$ cat src/rtl/mmu_req_queue_pkg.sv
// mmu_req_queue_pkg: shared MMU request payload type and core widths
package mmu_req_queue_pkg;
  localparam int XLEN = 64;
  localparam int MMU_USER_W = 4;
  typedef struct packed {
    logic [7:0]            id;
    logic [XLEN-1:0]       addr;
    logic [XLEN-1:0]       data;
    logic [4:0]            opcode;
    logic [9:0]            funct;
    logic [MMU_USER_W-1:0] user;
  } mmu_req_t;
endpackage

$ cat src/rtl/mmu_req_queue_if.sv
// mmu_interface: translation request bus from LSU/fetch master to the MMU
interface mmu_interface;
  import mmu_req_queue_pkg::*;
  logic [7:0]            id;
  logic [XLEN-1:0]       addr;
  logic [XLEN-1:0]       data;
  logic [4:0]            opcode;
  logic [9:0]            funct;
  logic [MMU_USER_W-1:0] user;
  logic                  valid;
  logic                  full;
  modport master (output id, addr, data, opcode, funct, user, valid, input full);
  modport slave (input id, addr, data, opcode, funct, user, valid, output full);
endinterface

$ cat src/rtl/mmu_req_fifo_mem.sv
// mmu_req_fifo_mem: request storage, one synchronous write port and one async read port
module mmu_req_fifo_mem
  import mmu_req_queue_pkg::*;
#(
  parameter int DEPTH = 4,
  localparam int PTR_W = $clog2(DEPTH)
) (
  input  logic             clk_i,
  input  logic             we,
  input  logic [PTR_W-1:0] waddr,
  input  mmu_req_t         wdata,
  input  logic [PTR_W-1:0] raddr,
  output mmu_req_t         rdata
);
  mmu_req_t mem [DEPTH];
  // storage is deliberately not reset; occupancy tracking masks stale entries
  always_ff @(posedge clk_i) if (we) mem[waddr] <= wdata;
  assign rdata = mem[raddr];
endmodule

$ cat src/rtl/mmu_req_queue.sv
// mmu_req_queue: in-order request buffer between the MMU request bus and TLB lookup
module mmu_req_queue
  import mmu_req_queue_pkg::*;
#(
  parameter int DEPTH = 4,
  localparam int CNT_W = $clog2(DEPTH) + 1,
  localparam int PTR_W = $clog2(DEPTH)
) (
  input  logic                  clk_i,
  input  logic                  arst_i,
  input  logic                  flush_i,
  mmu_interface.slave           mmu_req,
  output logic                  req_valid_o,
  input  logic                  req_ready_i,
  output logic [7:0]            req_id_o,
  output logic [XLEN-1:0]       req_addr_o,
  output logic [XLEN-1:0]       req_data_o,
  output logic [4:0]            req_opcode_o,
  output logic [9:0]            req_funct_o,
  output logic [MMU_USER_W-1:0] req_user_o,
  output logic                  empty_o,
  output logic [CNT_W-1:0]      count_o
);
  logic [PTR_W-1:0] wr_ptr, rd_ptr;
  logic [CNT_W-1:0] count;
  logic push, pop;
  mmu_req_t wdata, head, head_q;
  assign mmu_req.full = count == CNT_W'(DEPTH);
  assign req_valid_o  = count != '0;
  assign empty_o      = count == '0;
  assign count_o      = count;
  assign push = mmu_req.valid && !mmu_req.full && !flush_i;
  assign pop  = req_valid_o && req_ready_i && !flush_i;
  assign wdata = '{id: mmu_req.id, addr: mmu_req.addr, data: mmu_req.data,
                   opcode: mmu_req.opcode, funct: mmu_req.funct, user: mmu_req.user};
  mmu_req_fifo_mem #(.DEPTH(DEPTH)) u_mem (
    .clk_i (clk_i),
    .we    (push),
    .waddr (wr_ptr),
    .wdata (wdata),
    .raddr (rd_ptr),
    .rdata (head)
  );
  // payload is zeroed whenever no entry is presented, so stale storage never leaks out
  assign head_q       = req_valid_o ? head : '0;
  assign req_id_o     = head_q.id;
  assign req_addr_o   = head_q.addr;
  assign req_data_o   = head_q.data;
  assign req_opcode_o = head_q.opcode;
  assign req_funct_o  = head_q.funct;
  assign req_user_o   = head_q.user;
  // pointer and occupancy tracking; flush empties the queue and drops same-cycle traffic
  always_ff @(posedge clk_i or posedge arst_i)
    if (arst_i) begin
      wr_ptr <= '0;
      rd_ptr <= '0;
      count  <= '0;
    end else if (flush_i) begin
      wr_ptr <= '0;
      rd_ptr <= '0;
      count  <= '0;
    end else begin
      wr_ptr <= wr_ptr + PTR_W'(push);
      rd_ptr <= rd_ptr + PTR_W'(pop);
      count  <= count + CNT_W'(push) - CNT_W'(pop);
    end
endmodule

$ cat src/flat_wrapper.sv
// flat-port wrapper written by rule: the top's interface ports become plain ports
module mmu_req_queue_flat import mmu_req_queue_pkg::*;
#(
  parameter int DEPTH = 4,
  localparam int CNT_W = $clog2(DEPTH) + 1,
  localparam int PTR_W = $clog2(DEPTH)
)
  (clk_i, arst_i, flush_i, req_valid_o, req_ready_i, req_id_o, req_addr_o, req_data_o, req_opcode_o, req_funct_o, req_user_o, empty_o, count_o, mmu_req_id, mmu_req_addr, mmu_req_data, mmu_req_opcode, mmu_req_funct, mmu_req_user, mmu_req_valid, mmu_req_full);
  mmu_interface mmu_req_i ();
  input  logic clk_i;
  input  logic arst_i;
  input  logic flush_i;
  output logic req_valid_o;
  input  logic req_ready_i;
  output logic [7:0] req_id_o;
  output logic [XLEN-1:0] req_addr_o;
  output logic [XLEN-1:0] req_data_o;
  output logic [4:0] req_opcode_o;
  output logic [9:0] req_funct_o;
  output logic [MMU_USER_W-1:0] req_user_o;
  output logic empty_o;
  output logic [CNT_W-1:0] count_o;
  input wire logic [$bits(mmu_req_i.id)-1:0] mmu_req_id;
  input wire logic [$bits(mmu_req_i.addr)-1:0] mmu_req_addr;
  input wire logic [$bits(mmu_req_i.data)-1:0] mmu_req_data;
  input wire logic [$bits(mmu_req_i.opcode)-1:0] mmu_req_opcode;
  input wire logic [$bits(mmu_req_i.funct)-1:0] mmu_req_funct;
  input wire logic [$bits(mmu_req_i.user)-1:0] mmu_req_user;
  input wire logic [$bits(mmu_req_i.valid)-1:0] mmu_req_valid;
  output wire logic [$bits(mmu_req_i.full)-1:0] mmu_req_full;
  assign mmu_req_i.id = mmu_req_id;
  assign mmu_req_i.addr = mmu_req_addr;
  assign mmu_req_i.data = mmu_req_data;
  assign mmu_req_i.opcode = mmu_req_opcode;
  assign mmu_req_i.funct = mmu_req_funct;
  assign mmu_req_i.user = mmu_req_user;
  assign mmu_req_i.valid = mmu_req_valid;
  assign mmu_req_full = mmu_req_i.full;
  mmu_req_queue #(.DEPTH(DEPTH)) u_core (.clk_i(clk_i), .arst_i(arst_i), .flush_i(flush_i), .mmu_req(mmu_req_i), .req_valid_o(req_valid_o), .req_ready_i(req_ready_i), .req_id_o(req_id_o), .req_addr_o(req_addr_o), .req_data_o(req_data_o), .req_opcode_o(req_opcode_o), .req_funct_o(req_funct_o), .req_user_o(req_user_o), .empty_o(empty_o), .count_o(count_o));
endmodule
$ cat config.mk
export PLATFORM = asap7
export DESIGN_NAME = mmu_req_queue_flat
export DESIGN_NICKNAME = d
export VERILOG_FILES = /design/src/rtl/mmu_req_queue_pkg.sv /design/src/rtl/mmu_req_queue_if.sv /design/src/rtl/mmu_req_fifo_mem.sv /design/src/rtl/mmu_req_queue.sv /design/src/flat_wrapper.sv
export SDC_FILE = /design/constraint.sdc
export NUM_CORES = 1
export LEC_CHECK = 0
export BUFFER_PORTS_ARGS = -buffer_cell BUFx4_ASAP7_75t_R
export CAP_MARGIN = 15
export CORE_MARGIN = 3
export CORE_UTILIZATION = 42
export CORNER = BC
export CTS_BUF_LIST = BUFx4_ASAP7_75t_R BUFx8_ASAP7_75t_R
export CTS_CLUSTER_DIAMETER = 30
export CTS_CLUSTER_SIZE = 24
export DETAILED_ROUTE_END_ITERATION = 7
export PLACE_DENSITY = 0.72
export SYNTH_ARGS = -nofsm -noshare
export SYNTH_HDL_FRONTEND = slang
export SYNTH_SLANG_ARGS = --single-unit
$ cat constraint.sdc
# times in ps, capacitances in fF
create_clock -name clk_i -period 240 [get_ports clk_i]
set_clock_uncertainty 10 [all_clocks]
set_input_delay 36 -clock clk_i [delete_from_list [all_inputs] [get_ports clk_i]]
set_output_delay 36 -clock clk_i [all_outputs]
set_load 0.5 [all_outputs]
### Word level (Yosys, flattened, before mapping)

Memory sizes are Yosys's and may differ from the RTL's.
Cells that the tools add are included.

| storage, ports and cells | value |
|---|---|
| register bits | 7 |
| RAM bits | 620 |
| bits of input ports | 160 |
| output and inout port bits | 161 |
| logic and storage cells | 23 |
| memories kept | 1 |

Memory list:

| memory | depth | width | rd ports | clocked after memory_dff | wr ports | RTL line | RTL |
|---|---|---|---|---|---|---|---|
| u_core.u_mem.mem | 4 | 155 | 1 | 0 | 1 | mmu_req_fifo_mem.sv:15 | `mmu_req_t mem [DEPTH];` |

| operators by class | value |
|---|---|
| add/subtract/negate cells | 4 |
| equality and inequality tests | 1 |
| muxes and demuxes | 6 |
| reductions and logical operators | 8 |

Operator list:

| cell | number |
|---|---|
| 155-bit 2-to-1 mux | 1 |
| 2-bit by 1-bit adder with 2-bit output | 2 |
| 1-bit logical AND | 4 |
| 2-bit 2-to-1 mux | 2 |
| 3-bit by 1-bit adder with 3-bit output | 1 |
| 3-bit equality test (second input constant) | 1 |
| 3-bit zero test | 1 |
| 3-bit 2-to-1 mux | 1 |
| 3-bit nonzero test | 1 |
| 3-bit by 1-bit subtractor with 3-bit output | 1 |
| 1-bit zero test | 2 |
| 1-bit 2-to-1 mux | 2 |

### Depth between registers and ports, before layout

Gate-level depths: netlist of run 1.

| depth | value |
|---|---|
| depth in word-level cells | 7 |
| gate-level depth with buffers | 9 |
| depth with buffers taken out | 8 |

### By module

From an unflattened synthesis of run 1, not the netlist that was laid out.

| unflattened totals | value |
|---|---|
| cell total of the unflattened synthesis | 3656 |
| area total of the unflattened synthesis | 443.932 um^2 |

Modules (own cells, without submodules):

| module | instances | cells each | area each (um^2) | sequential area each (um^2) |
|---|---|---|---|---|
| mmu_req_fifo_mem | 1 | 3437 | 420.648 | 180.792 |
| mmu_req_queue | 1 | 219 | 23.284 | 2.654 |

### Least setup slack after synthesis of run 1

OpenSTA, ideal clock, no wires.

| timing | value |
|---|---|
| path kind | reg2reg |
| from | reg u_core.count[1] (netlist: u_core.count_o[1]) |
| to | reg u_core.count[2] (netlist: u_core.count_o[2]) |
| setup time | 14.6 ps |
| arrival time | 207.3 ps |
| required time | 215.4 ps |
| path slack | 8.0 ps |
| stages on the path, launching flop included | 9 |
| buffers on the path | 1 |
| period minus slack after synthesis | 232.0 ps |
| cell sequence | DFFASRHQNx1 AND3x1 INVx1 BUFx2 AND4x1 FAx1 XNOR2x2 XNOR2x2 AND2x2 |

| between the ends | value |
|---|---|
| word-level cells in the longest chain between the ends | 7 |
| elaborated cells on any way between the ends | 10 |
| classes of those cells | add/sub: 2; eq/ne: 1; mux: 1; reduce/logical: 6 |

RTL lines:

| what | RTL line | RTL |
|---|---|---|
| start, declared | mmu_req_queue.sv:25 | `logic [CNT_W-1:0] count;` |
| start signal, assigned | mmu_req_queue.sv:65 | `count <= count + CNT_W'(push) - CNT_W'(pop);` |
| 3-bit equality test | mmu_req_queue.sv:28 | `assign mmu_req.full = count == CNT_W'(DEPTH);` |
| 1-bit zero test | mmu_req_queue.sv:32 | `assign push = mmu_req.valid && !mmu_req.full && !flush_i;` |
| 1-bit logical AND (2 in a row) | mmu_req_queue.sv:32 |  |
| 3-bit by 1-bit adder with 3-bit output | mmu_req_queue.sv:65 |  |
| 3-bit by 1-bit subtractor with 3-bit output * | mmu_req_queue.sv:65 |  |
| 3-bit 2-to-1 mux * | mmu_req_queue.sv:58 | `end else if (flush_i) begin` |

Mark *: on every way between the ends. The rest lies on a longest branch, timed or not.

### Worst setup path after layout of run 1

| timing | value |
|---|---|
| from | reg u_core.rd_ptr[0] |
| to | out req_data_o[34] |

| between the ends | value |
|---|---|
| word-level cells in the longest chain between the ends | 2 |

RTL lines:

| what | RTL line | RTL |
|---|---|---|
| start, declared | mmu_req_queue.sv:24 | `logic [PTR_W-1:0] wr_ptr, rd_ptr;` |
| start signal, assigned | mmu_req_queue.sv:64 | `rd_ptr <= rd_ptr + PTR_W'(pop);` |
| memory read 4 x 155 bit | -- |  |
| 155-bit 2-to-1 mux | mmu_req_queue.sv:45 | `assign head_q = req_valid_o ? head : '0;` |
| end, declared | flat_wrapper.sv:17 | `output logic [XLEN-1:0] req_data_o;` |

Every way passes these cells.

==> results of run 1 <==
layout make-up:
cell class,count,share of cell area [%]
tie,7,0.0562
tap,296,1.58
timing repair buffer,1161,21.7
inverter,479,3.88
sequential,627,33.6
clock buffer,33,1.03
multi-input combinational,2053,38.0
clock inverter,1,0.0802
worst max-delay path: stages, from the launching register on:
cell	delay [ps]
DFFASRHQNx1	50
BUFx4f	21
BUFx12f	19
BUFx4	28
NAND2x1	7
OA211x2	25
OA21x2	19
BUFx6f	12
cells in the final DEF, fill, tap and decap left out, types with 2 or more instances in the layout:
| cell | n |
|---|---|
| DFFHQNx1 | 620 |
| BUFx2 | 569 |
| INVx1 | 472 |
| AO21x1 | 417 |
| OA21x2 | 314 |
| OA211x2 | 312 |
| AOI21x1 | 309 |
| BUFx4 | 273 |
| NAND2x1 | 252 |
| OR3x1 | 160 |
| AND3x1 | 158 |
| BUFx6f | 141 |
| BUFx3 | 89 |
| NAND2x2 | 61 |
| AO21x2 | 50 |
| BUFx12f | 49 |
| BUFx8 | 34 |
| BUFx4f | 25 |
| BUFx16f | 7 |
| DFFASRHQNx1 | 7 |
| TIEHIx1 | 7 |
| INVx2 | 4 |
| BUFx10 | 4 |
| XNOR2x2 | 3 |
| AND2x2 | 3 |
| AND4x2 | 3 |
| BUFx24 | 3 |
| AND2x4 | 2 |
| INVx3 | 2 |
worst max-delay path by stage:
stage	start	cells after the start	end
floorplan	u_core.count_o[1]$_DFF_PP0_	8	u_core.count_o[2]$_DFF_PP0_
global placement	u_core.count_o[0]$_DFF_PP0_	7	u_core.u_mem.mem[1][61]$_DFFE_PP_
detailed placement	u_core.count_o[0]$_DFF_PP0_	7	u_core.u_mem.mem[0][47]$_DFFE_PP_
CTS	u_core.rd_ptr[0]$_DFF_PP0_	7	req_funct_o[2]
global route	u_core.rd_ptr[0]$_DFF_PP0_	8	req_data_o[30]
finish	u_core.rd_ptr[0]$_DFF_PP0_	7	req_data_o[34]
flip-flops by register name, summed over array words and instances (netlist names):
signal / count
u_core.count_o: 3
u_core.rd_ptr: 2
u_core.u_mem.mem: 620
u_core.wr_ptr: 2
repair_timing:
action,in CTS,in global routing
setup buffers,13,12
cloned,16,29
hold buffers,569,0
gates resized for setup,137,193
endpoints found under the hold margin,634,0
pin swaps,20,110
endpoints found under the setup margin,157,373
power by group:
group          internal (mW)  switching [mW]  total [mW]
Clock                  0.621            1.23        1.86
Sequential              7.06            1.29        8.35
Combinational           5.86            4.35        10.2
Total                   13.5            6.87        20.4
through the flow:
step,hold WS (ps),util (%)
6_report,7.30,53.3
3_3_place_gp,35.4,46.5
2_1_floorplan,23.4,-
5_1_grt,2.57,53.3
3_5_place_dp,35.5,46.5
4_1_cts,0.0148,52.1
metal layers:
metal,GRT usage (%),vias up
M7,0,-
M6,0,0
M5,1.61,2
M4,2.72,274
M3,18.8,2562
M2,23.6,19400
M1,-,13400
cells by family after synthesis:
kind of cell	synth area share, %
compound gates	33.7
xor+xnor	0.148
fa+ha+maj	0.0470
buf+inv	10.8
flops	42.3
other cells	0.0101
simple gates	13.0
==> impl_metrics.yaml, run 1 <==
global_routing:
  grt_pass1_wl_um: 18100
  grtUsageTotal_pct: 9.63
  grt_max_degree: 54
  grt_pass1_vias: 31400
  grt-ovfl-total: 0
placed_design:
  port_buffers: 320
  place_ws_ps: 2.80
  gp_congestion: 0.560
  placed_area_um2: 475
  dp_cells: 3987
  hpwl_um: 7960
logic_synthesis:
  ys_warn_count: 1
  yosysSeqAreaShare_pct: 42.3
  yosysMostFrequentCell: "DFFHQNx1"
  ys.flop_type: "DFFHQNx1"
  synth_area_per_cell_um2: 0.124
  synth_top_area_share_pct: 41.7
  synth_common_cells: "DFFHQNx1, INVx1, AO21x1, OA21x2, NAND2x1"
  synth_top_cell_by_area: "DFFHQNx1"
  synth_area_leaders: "DFFHQNx1, AO21x1, OA211x2"
  syn-cell-area_um2: 434
  synth_cells: 3489
  netlist-cell-type-count: 27
  ys_ff_latch: 627
  synthArstFlopShare_pct: 1.12
worst_setup_path:
  cp_max_fo: 8
  regToRegStartpoint: "u_core.count_o[1]$_DFF_PP0_"
  worstPathArrival_ps: 269
  worstSetupEndpointType: "output pin"
  crit_type: "register to output pin"
  r2r_end: "u_core.count_o[2]$_DFF_PP0_"
  start_kind: "register"
  rr_worst_depth: 9
  required_ps: 194
  timing.reg2reg.setup_slack_ps: -0.9
routing:
  drt-m2-wl_um: 4610
  num_vias: 35700
  drt-pass1-iter-count: 5
  drt_iter0_markers: 710
  drc: 0
  wl_per_cell_um: 2.68
  finalWirelength_um: 12500
  ant_nets: 0
  m4_length_um: 1700
  m3_length_um: 5800
  vias_per_cell: 7.66
clock_tree:
  clock-sinks: 627
  ctsHtreeMaxLevel: 1
  clk_latency_ps: 73
  path_clk_slew_ps: 22
  cts_buffer_depth: 3
  cts_tree: "done"
  ctsRootBufferMaster: "BUFx8"
  cts_buffers: 30
job:
  drv_cap: 0
floorplanning:
  core_um2: 1020
  initial_core_util_pct: 42.5
  io_pins: 321
  fp.dieW_um: 38.1
  fp.dieH_um: 38.1
  core.rowCount: 118
  die_area_um2: 1450
cells_and_area:
  n_fill_cell: 4858
  regArea_um2: 183
  diodes: 0
  layout.nets: 4520
  multiInputGateArea_um2: 207
  finalInstanceArea_um2: 545
  stdcell_count: 4657
  syn_to_final_growth_pct: 25.6
  drive_gt1_share_pct: 44.9
status:
  status: "complete, but fails checks"
  violations: "setup timing"
timing:
  layout_min_cycle_time_ps: 315
  max_freq_mhz: 3170
  relSlewSlack_pct: 69.1
  setup_slack_ps: -75.3
  tightest_slew_ps: 98.8
  post-route-period-util_pct: 131
  hold_viol_final: 0
  maxSlewViolCount: 0
  setup_tns_ps: -10393
  rsz0062_at_grt: "true"
  finalSetupViolCount: 158
pwr:
  p_leak_nw: 365
  power_density_nw_per_um2: 37400
  vdd_drop_max_mv: 14.2
  total_power_mw: 20.4
min_path:
  whs_endpoint: "u_core.rd_ptr[0]$_DFF_PP0_"
  min_from: "flush_i"
  hold_depth: 5
  holdCritPathClass: "input port to register"
(Power assumes the default switching activity.)
==> run 2, diff against run 1 <==
--- a/config.mk
+++ b/config.mk
@@ -5,16 +5,18 @@
 export SDC_FILE = /design/constraint.sdc
 export NUM_CORES = 1
 export LEC_CHECK = 0
-export BUFFER_PORTS_ARGS = -buffer_cell BUFx4_ASAP7_75t_R
+export BUFFER_PORTS_ARGS = -buffer_cell BUFx2_ASAP7_75t_R
 export CAP_MARGIN = 15
+export CELL_PAD_IN_SITES_DETAIL_PLACEMENT = 1
+export CELL_PAD_IN_SITES_GLOBAL_PLACEMENT = 1
 export CORE_MARGIN = 3
-export CORE_UTILIZATION = 42
+export CORE_UTILIZATION = 48
 export CORNER = BC
 export CTS_BUF_LIST = BUFx4_ASAP7_75t_R BUFx8_ASAP7_75t_R
 export CTS_CLUSTER_DIAMETER = 30
 export CTS_CLUSTER_SIZE = 24
 export DETAILED_ROUTE_END_ITERATION = 7
-export PLACE_DENSITY = 0.72
+export PLACE_DENSITY = 0.93
 export SYNTH_ARGS = -nofsm -noshare
 export SYNTH_HDL_FRONTEND = slang
 export SYNTH_SLANG_ARGS = --single-unit
==> run 2 against run 1 <==
Compared with the run above: the flow still finishes with violations (setup timing); non-clock buffer count fell by 36; combinational power fell by 5%; critical endpoint is now req_data_o[40]; setup slack got worse by 5.9 ps; largest cell class unchanged; die area fell by 11%.
==> impl_metrics.yaml, run 2 (same netlist as run 1, synthesis figures left out) <==
timing:
  tightest_slew_ps: 95.4
  post-route-period-util_pct: 134
  layout_min_cycle_time_ps: 321
  max_freq_mhz: 3110
  hold_ws_ps: 5.07
  setup_slack_ps: -81.3
  rsz0062_at_grt: "true"
  hold_viol_final: 0
  relSlewSlack_pct: 70.2
  maxSlewViolCount: 0
  finalSetupViolCount: 573
cells_and_area:
  drive_gt1_share_pct: 43.7
  stdcell_count: 4602
  finalInstanceArea_um2: 524
  diodes: 0
  n_fill_cell: 6440
  syn_to_final_growth_pct: 20.6
  final_cell_mix: "BUFx2, DFFHQNx1, INVx1, AO21x1, OA21x2"
  largest_reg_flops: 620
  layout.nets: 4485
  top_register: "u_core.u_mem.mem"
  post-route-util_pct: 58.7
  layout_commonest_cell: "BUFx2"
global_routing:
  grt_max_degree: 51
  grt_pass1_vias: 34700
  grtUsageTotal_pct: 12.9
  grt-ovfl-total: 0
  grt_pass1_wl_um: 21500
floorplanning:
  fp.dieH_um: 36.1
  initial_core_util_pct: 48.7
  die_area_um2: 1300
  core_um2: 892
  io_pins: 321
  core.rowCount: 110
  fp.dieW_um: 36.1
worst_setup_path:
  crit_path_cell_trace: "BUFx6f -> BUFx24 -> NAND2x1 -> OA211x2 -> OA21x2 -> BUFx2"
  worstPathArrival_ps: 275
  required_ps: 194
  crit_type: "register to output pin"
  crit_slowest_cell: "DFFASRHQNx1"
  slowest_delay_ps: 54
  cp_max_fo: 45
  worstSetupEndpointType: "output pin"
  start_kind: "register"
  cp_top_family: "buffers and inverters"
  critPathBufInv: 3
clock_tree:
  clock-sinks: 627
  cts_tree: "done"
  ctsHtreeMaxLevel: 1
  clk_latency_ps: 73
  ctsRootBufferMaster: "BUFx8"
  cts_buffer_depth: 3
  path_clk_slew_ps: 24
  cts_buffers: 30
pwr:
  p_leak_nw: 334
  power_frac_seq_pct: 42.3
  power_density_nw_per_um2: 38200
  switching_share_pct: 36.3
  power_frac_comb_pct: 48.2
  internal_power_mw: 12.7
  vdd_drop_max_mv: 12.0
  p_switching_mw: 7.26
  pwr-share-clk_pct: 9.5
routing:
  vias_per_cell: 8.21
  wl_per_cell_um: 3.35
  drt-pass1-iter-count: 4
  num_vias: 37800
  finalWirelength_um: 15400
  ant_nets: 0
  drc: 0
  drt_iter0_markers: 887
placed_design:
  dp_cells: 3938
  place_ws_ps: -0.877
  placed_area_um2: 462
  gp_congestion: 0.564
  hpwl_um: 8100
  port_buffers: 320
min_path:
  holdCritPathClass: "input port to register"
job:
  drv_cap: 0
status:
  status: "complete, but fails checks"
  violations: "setup timing"
## run 2: cell types whose count changed in the layout (fill, tap and decap cells not counted), sizes merged
cell	before	now
BUF	1194	1158
INV	479	480
## run 2: area by class of cell
cell class,count,area [um^2],share of cell area [%]
multi-input cells,2053,206,39.3
flip-flops and latches,627,183,35.0
repair buffers,1125,98.5,18.8
inverters,479,21.3,4.08
well taps,276,8.05,1.54
clock buffers,33,5.63,1.07
clock inverters,1,0.437,0.0835
tie cells,7,0.306,0.0585
repair inverters,1,0.146,0.0278
## run 2: repair_timing
| item | 4_1_cts | 5_1_grt |
|---|---|---|
| endpoints found under the setup margin | 157 | 725 |
| hold buffers | 589 | 1 |
| gates resized for setup | 93 | 90 |
| pin swaps | 16 | 31 |
| gates cloned | 6 | 13 |
| setup buffers | 13 | 9 |
| endpoints found under the hold margin | 634 | 1 |
## run 2: stage by stage
| step | TNS [ps] | total power [mW] |
|---|---|---|
| after floorplan | 0 | 15.0 |
| after global placement | 0 | 16.8 |
| after detailed placement | -2.96 | 16.9 |
| after CTS | -10404 | 19.1 |
| after global routing | -15821 | 20.5 |
| final | -12773 | 20.0 |
## run 2: worst paths after layout
| check | start | end | slack, ps | cells past startpoint |
|---|---|---|---|---|
| hold / removal | mmu_req_data[16] | u_core.u_mem.mem[0][35]$_DFFE_PP_ | 5 | 5 |
| setup / recovery | u_core.rd_ptr[0]$_DFF_PP0_ | req_data_o[40] | -81 | 6 |
| min in group asynchronous | arst_i | u_core.rd_ptr[1]$_DFF_PP0_ | 18 | 7 |
| hold reg to reg | u_core.u_mem.mem[3][123]$_DFFE_PP_ | u_core.u_mem.mem[3][123]$_DFFE_PP_ | 36 | 2 |
| setup reg to reg | u_core.count_o[0]$_DFF_PP0_ | u_core.u_mem.mem[2][51]$_DFFE_PP_ | -16 | 7 |
| max in group asynchronous | arst_i | u_core.wr_ptr[0]$_DFF_PP0_ | 186 | 7 |
## run 2: worst register-to-register path, stage by stage (launching register included)
cell	delay, ps
DFFASRHQNx1	50
BUFx3	19
INVx3	7
OR3x4	39
BUFx12f	19
NAND2x2	33
BUFx3	37
AO21x1	32
## run 2: routing by layer
layer	vias to the layer above	global-route usage [%]	routed length [um]
M5	4	2.52	531
M3	3142	28.8	7980
M2	20900	27.1	4850
M7	-	0	0
M1	13400	-	-
M4	379	3.67	2040
M6	0	0	2
## run 2: power groups by stage
stage               Combinational, mW  Sequential [mW]  Clock [mW]
global placement                 8.32             8.44           0
finish                           9.64             8.45        1.89
global route                     9.99             8.53        1.97
detailed placement               8.44             8.49           0
CTS                              8.98             8.31        1.86
floorplan                        6.67             8.36           0
==> run 3, diff against run 2 <==
--- a/config.mk
+++ b/config.mk
@@ -7,8 +7,6 @@
 export LEC_CHECK = 0
 export BUFFER_PORTS_ARGS = -buffer_cell BUFx2_ASAP7_75t_R
 export CAP_MARGIN = 15
-export CELL_PAD_IN_SITES_DETAIL_PLACEMENT = 1
-export CELL_PAD_IN_SITES_GLOBAL_PLACEMENT = 1
 export CORE_MARGIN = 3
 export CORE_UTILIZATION = 48
 export CORNER = BC
@@ -16,7 +14,7 @@
 export CTS_CLUSTER_DIAMETER = 30
 export CTS_CLUSTER_SIZE = 24
 export DETAILED_ROUTE_END_ITERATION = 7
-export PLACE_DENSITY = 0.93
+export PLACE_DENSITY = 0.79
 export SYNTH_ARGS = -nofsm -noshare
 export SYNTH_HDL_FRONTEND = slang
 export SYNTH_SLANG_ARGS = --single-unit
==> run 3 against run 2 <==
Compared with the run above: the run still ends with setup timing unresolved; routed wire length shrank 19%; critical endpoint is now req_addr_o[33]; utilization up 1.0 points; sequential share of layout area decreased by 0.58 points; count of clock-buffer cells in the layout stayed put; register-to-register slack about the same.
==> impl_metrics.yaml, run 3 (same netlist as run 1, synthesis figures left out) <==
cells_and_area:
  syn_to_final_growth_pct: 22.7
  top_register: "u_core.u_mem.mem"
  diodes: 0
  post-route-util_pct: 59.7
  drive_gt1_share_pct: 45.3
  largest_reg_flops: 620
  layout_commonest_cell: "BUFx2"
  layout.nets: 4599
  final_cell_mix: "BUFx2, DFFHQNx1, INVx1, AO21x1, OA21x2"
clock_tree:
  cts_tree: "done"
  cts_buffers: 30
  ctsRootBufferMaster: "BUFx8"
  ctsHtreeMaxLevel: 1
  path_clk_slew_ps: 21
  clk_latency_ps: 74
  clock-sinks: 627
  cts_buffer_depth: 3
global_routing:
  grt_pass1_wl_um: 18200
  grtUsageTotal_pct: 10.7
  grt-ovfl-total: 0
  grt_max_degree: 50
  grt_pass1_vias: 32300
worst_setup_path:
  crit_path_cell_trace: "BUFx6f -> BUFx6f -> OA211x2 -> OA21x2 -> BUFx2"
  cp_max_fo: 46
  worstPathArrival_ps: 305
  slowest_delay_ps: 65
  crit_slowest_cell: "OA211x2"
  crit_type: "register to output pin"
  start_kind: "register"
  required_ps: 194
  cp_common_cell: "BUFx6f"
  worstSetupEndpointType: "output pin"
pwr:
  p_leak_nw: 342
  vdd_drop_max_mv: 12.9
  power_density_nw_per_um2: 37200
floorplanning:
  die_area_um2: 1300
  initial_core_util_pct: 48.7
  io_pins: 321
  fp.dieH_um: 36.1
  core_um2: 892
  core.rowCount: 110
  fp.dieW_um: 36.1
routing:
  finalWirelength_um: 12500
  drc: 0
  vias_per_cell: 7.69
  drt_iter0_markers: 944
  num_vias: 36300
  ant_nets: 0
  wl_per_cell_um: 2.64
  drt-pass1-iter-count: 4
timing:
  finalSetupViolCount: 280
  relSlewSlack_pct: 51.4
  layout_min_cycle_time_ps: 351
  max_freq_mhz: 2850
  tightest_slew_ps: 156
  setup_tns_ps: -12354
  setup_slack_ps: -111
  hold_viol_final: 0
  hold_ws_ps: 4.87
  post-route-period-util_pct: 146
  maxSlewViolCount: 0
  rsz0062_at_grt: "true"
job:
  drv_cap: 0
min_path:
  holdCritPathClass: "input port to register"
placed_design:
  port_buffers: 320
  hpwl_um: 7820
  gp_congestion: 0.565
status:
  status: "complete, but fails checks"
  violations: "setup timing"
==> run 3: power by group <==
group / internal [mW] / total [mW] / switching, mW
clock network: 0.615 / 1.84 / 1.23
logic: 5.28 / 9.61 / 4.33
registers: 7.06 / 8.34 / 1.28
==> run 3: final timing paths <==
path	start	to	slack (ps)	cells after the start
worst max-delay path	u_core.rd_ptr[1]$_DFF_PP0_	req_addr_o[33]	-111	5
worst min-delay path	mmu_req_data[9]	u_core.u_mem.mem[0][28]$_DFFE_PP_	5	5
worst max register to register	u_core.count_o[0]$_DFF_PP0_	u_core.u_mem.mem[2][51]$_DFFE_PP_	-17	7
worst min register to register	u_core.u_mem.mem[1][25]$_DFFE_PP_	u_core.u_mem.mem[1][25]$_DFFE_PP_	36	2
max in group asynchronous	arst_i	u_core.rd_ptr[1]$_DFF_PP0_	182	7
min in group asynchronous	arst_i	u_core.rd_ptr[0]$_DFF_PP0_	19	7
==> run 3: routing by layer <==
| layer | up-vias | wire [um] | global-route usage, % |
|---|---|---|---|
| M3 | 3080 | 5970 | 21.8 |
| M7 | - | 0 | 0 |
| M5 | 2 | 394 | 1.97 |
| M1 | 13600 | - | - |
| M2 | 19300 | 4190 | 25.0 |
| M6 | 0 | 0 | 0 |
| M4 | 298 | 1910 | 3.02 |
==> run 3: area by class of cell <==
type	count	area, um^2
multi-input combinational	2053	206
tie	7	0.306
timing repair buffer	1240	107
clock buffer	33	5.55
fill	4003	359
inverter	479	21.2
clock inverter	2	0.525
tap	276	8.05
sequential	627	183
==> run 3: per-stage QoR <==
step | instances | power (mW) | area [um^2] | setup WS, ps
final | 4717 | 19.8 | 532 | -111
after CTS | 4672 | 19.3 | 522 | -80.4
after global routing | 4717 | 20.4 | 532 | -105
after floorplan | 3495 | 15.0 | 434 | 8.03
after global placement | 3957 | 16.8 | 463 | 11.0
after detailed placement | 3957 | 16.9 | 463 | 9.49
==> run 3: worst max-delay path: cells and delay by family, from the launching register on <==
kind	cells	cell delay [ps]
buffers and inverters	3	53
AOI/OAI and AO/OA	2	85
DFF	1	45
==> run 3: what timing repair did <==
item	in CTS	in global routing
cloned	5	19
hold endpoints to repair	634	11
resized for setup	50	130
pin swaps	10	46
hold buffers	667	9
setup endpoints to repair	158	429
setup buffers	8	19
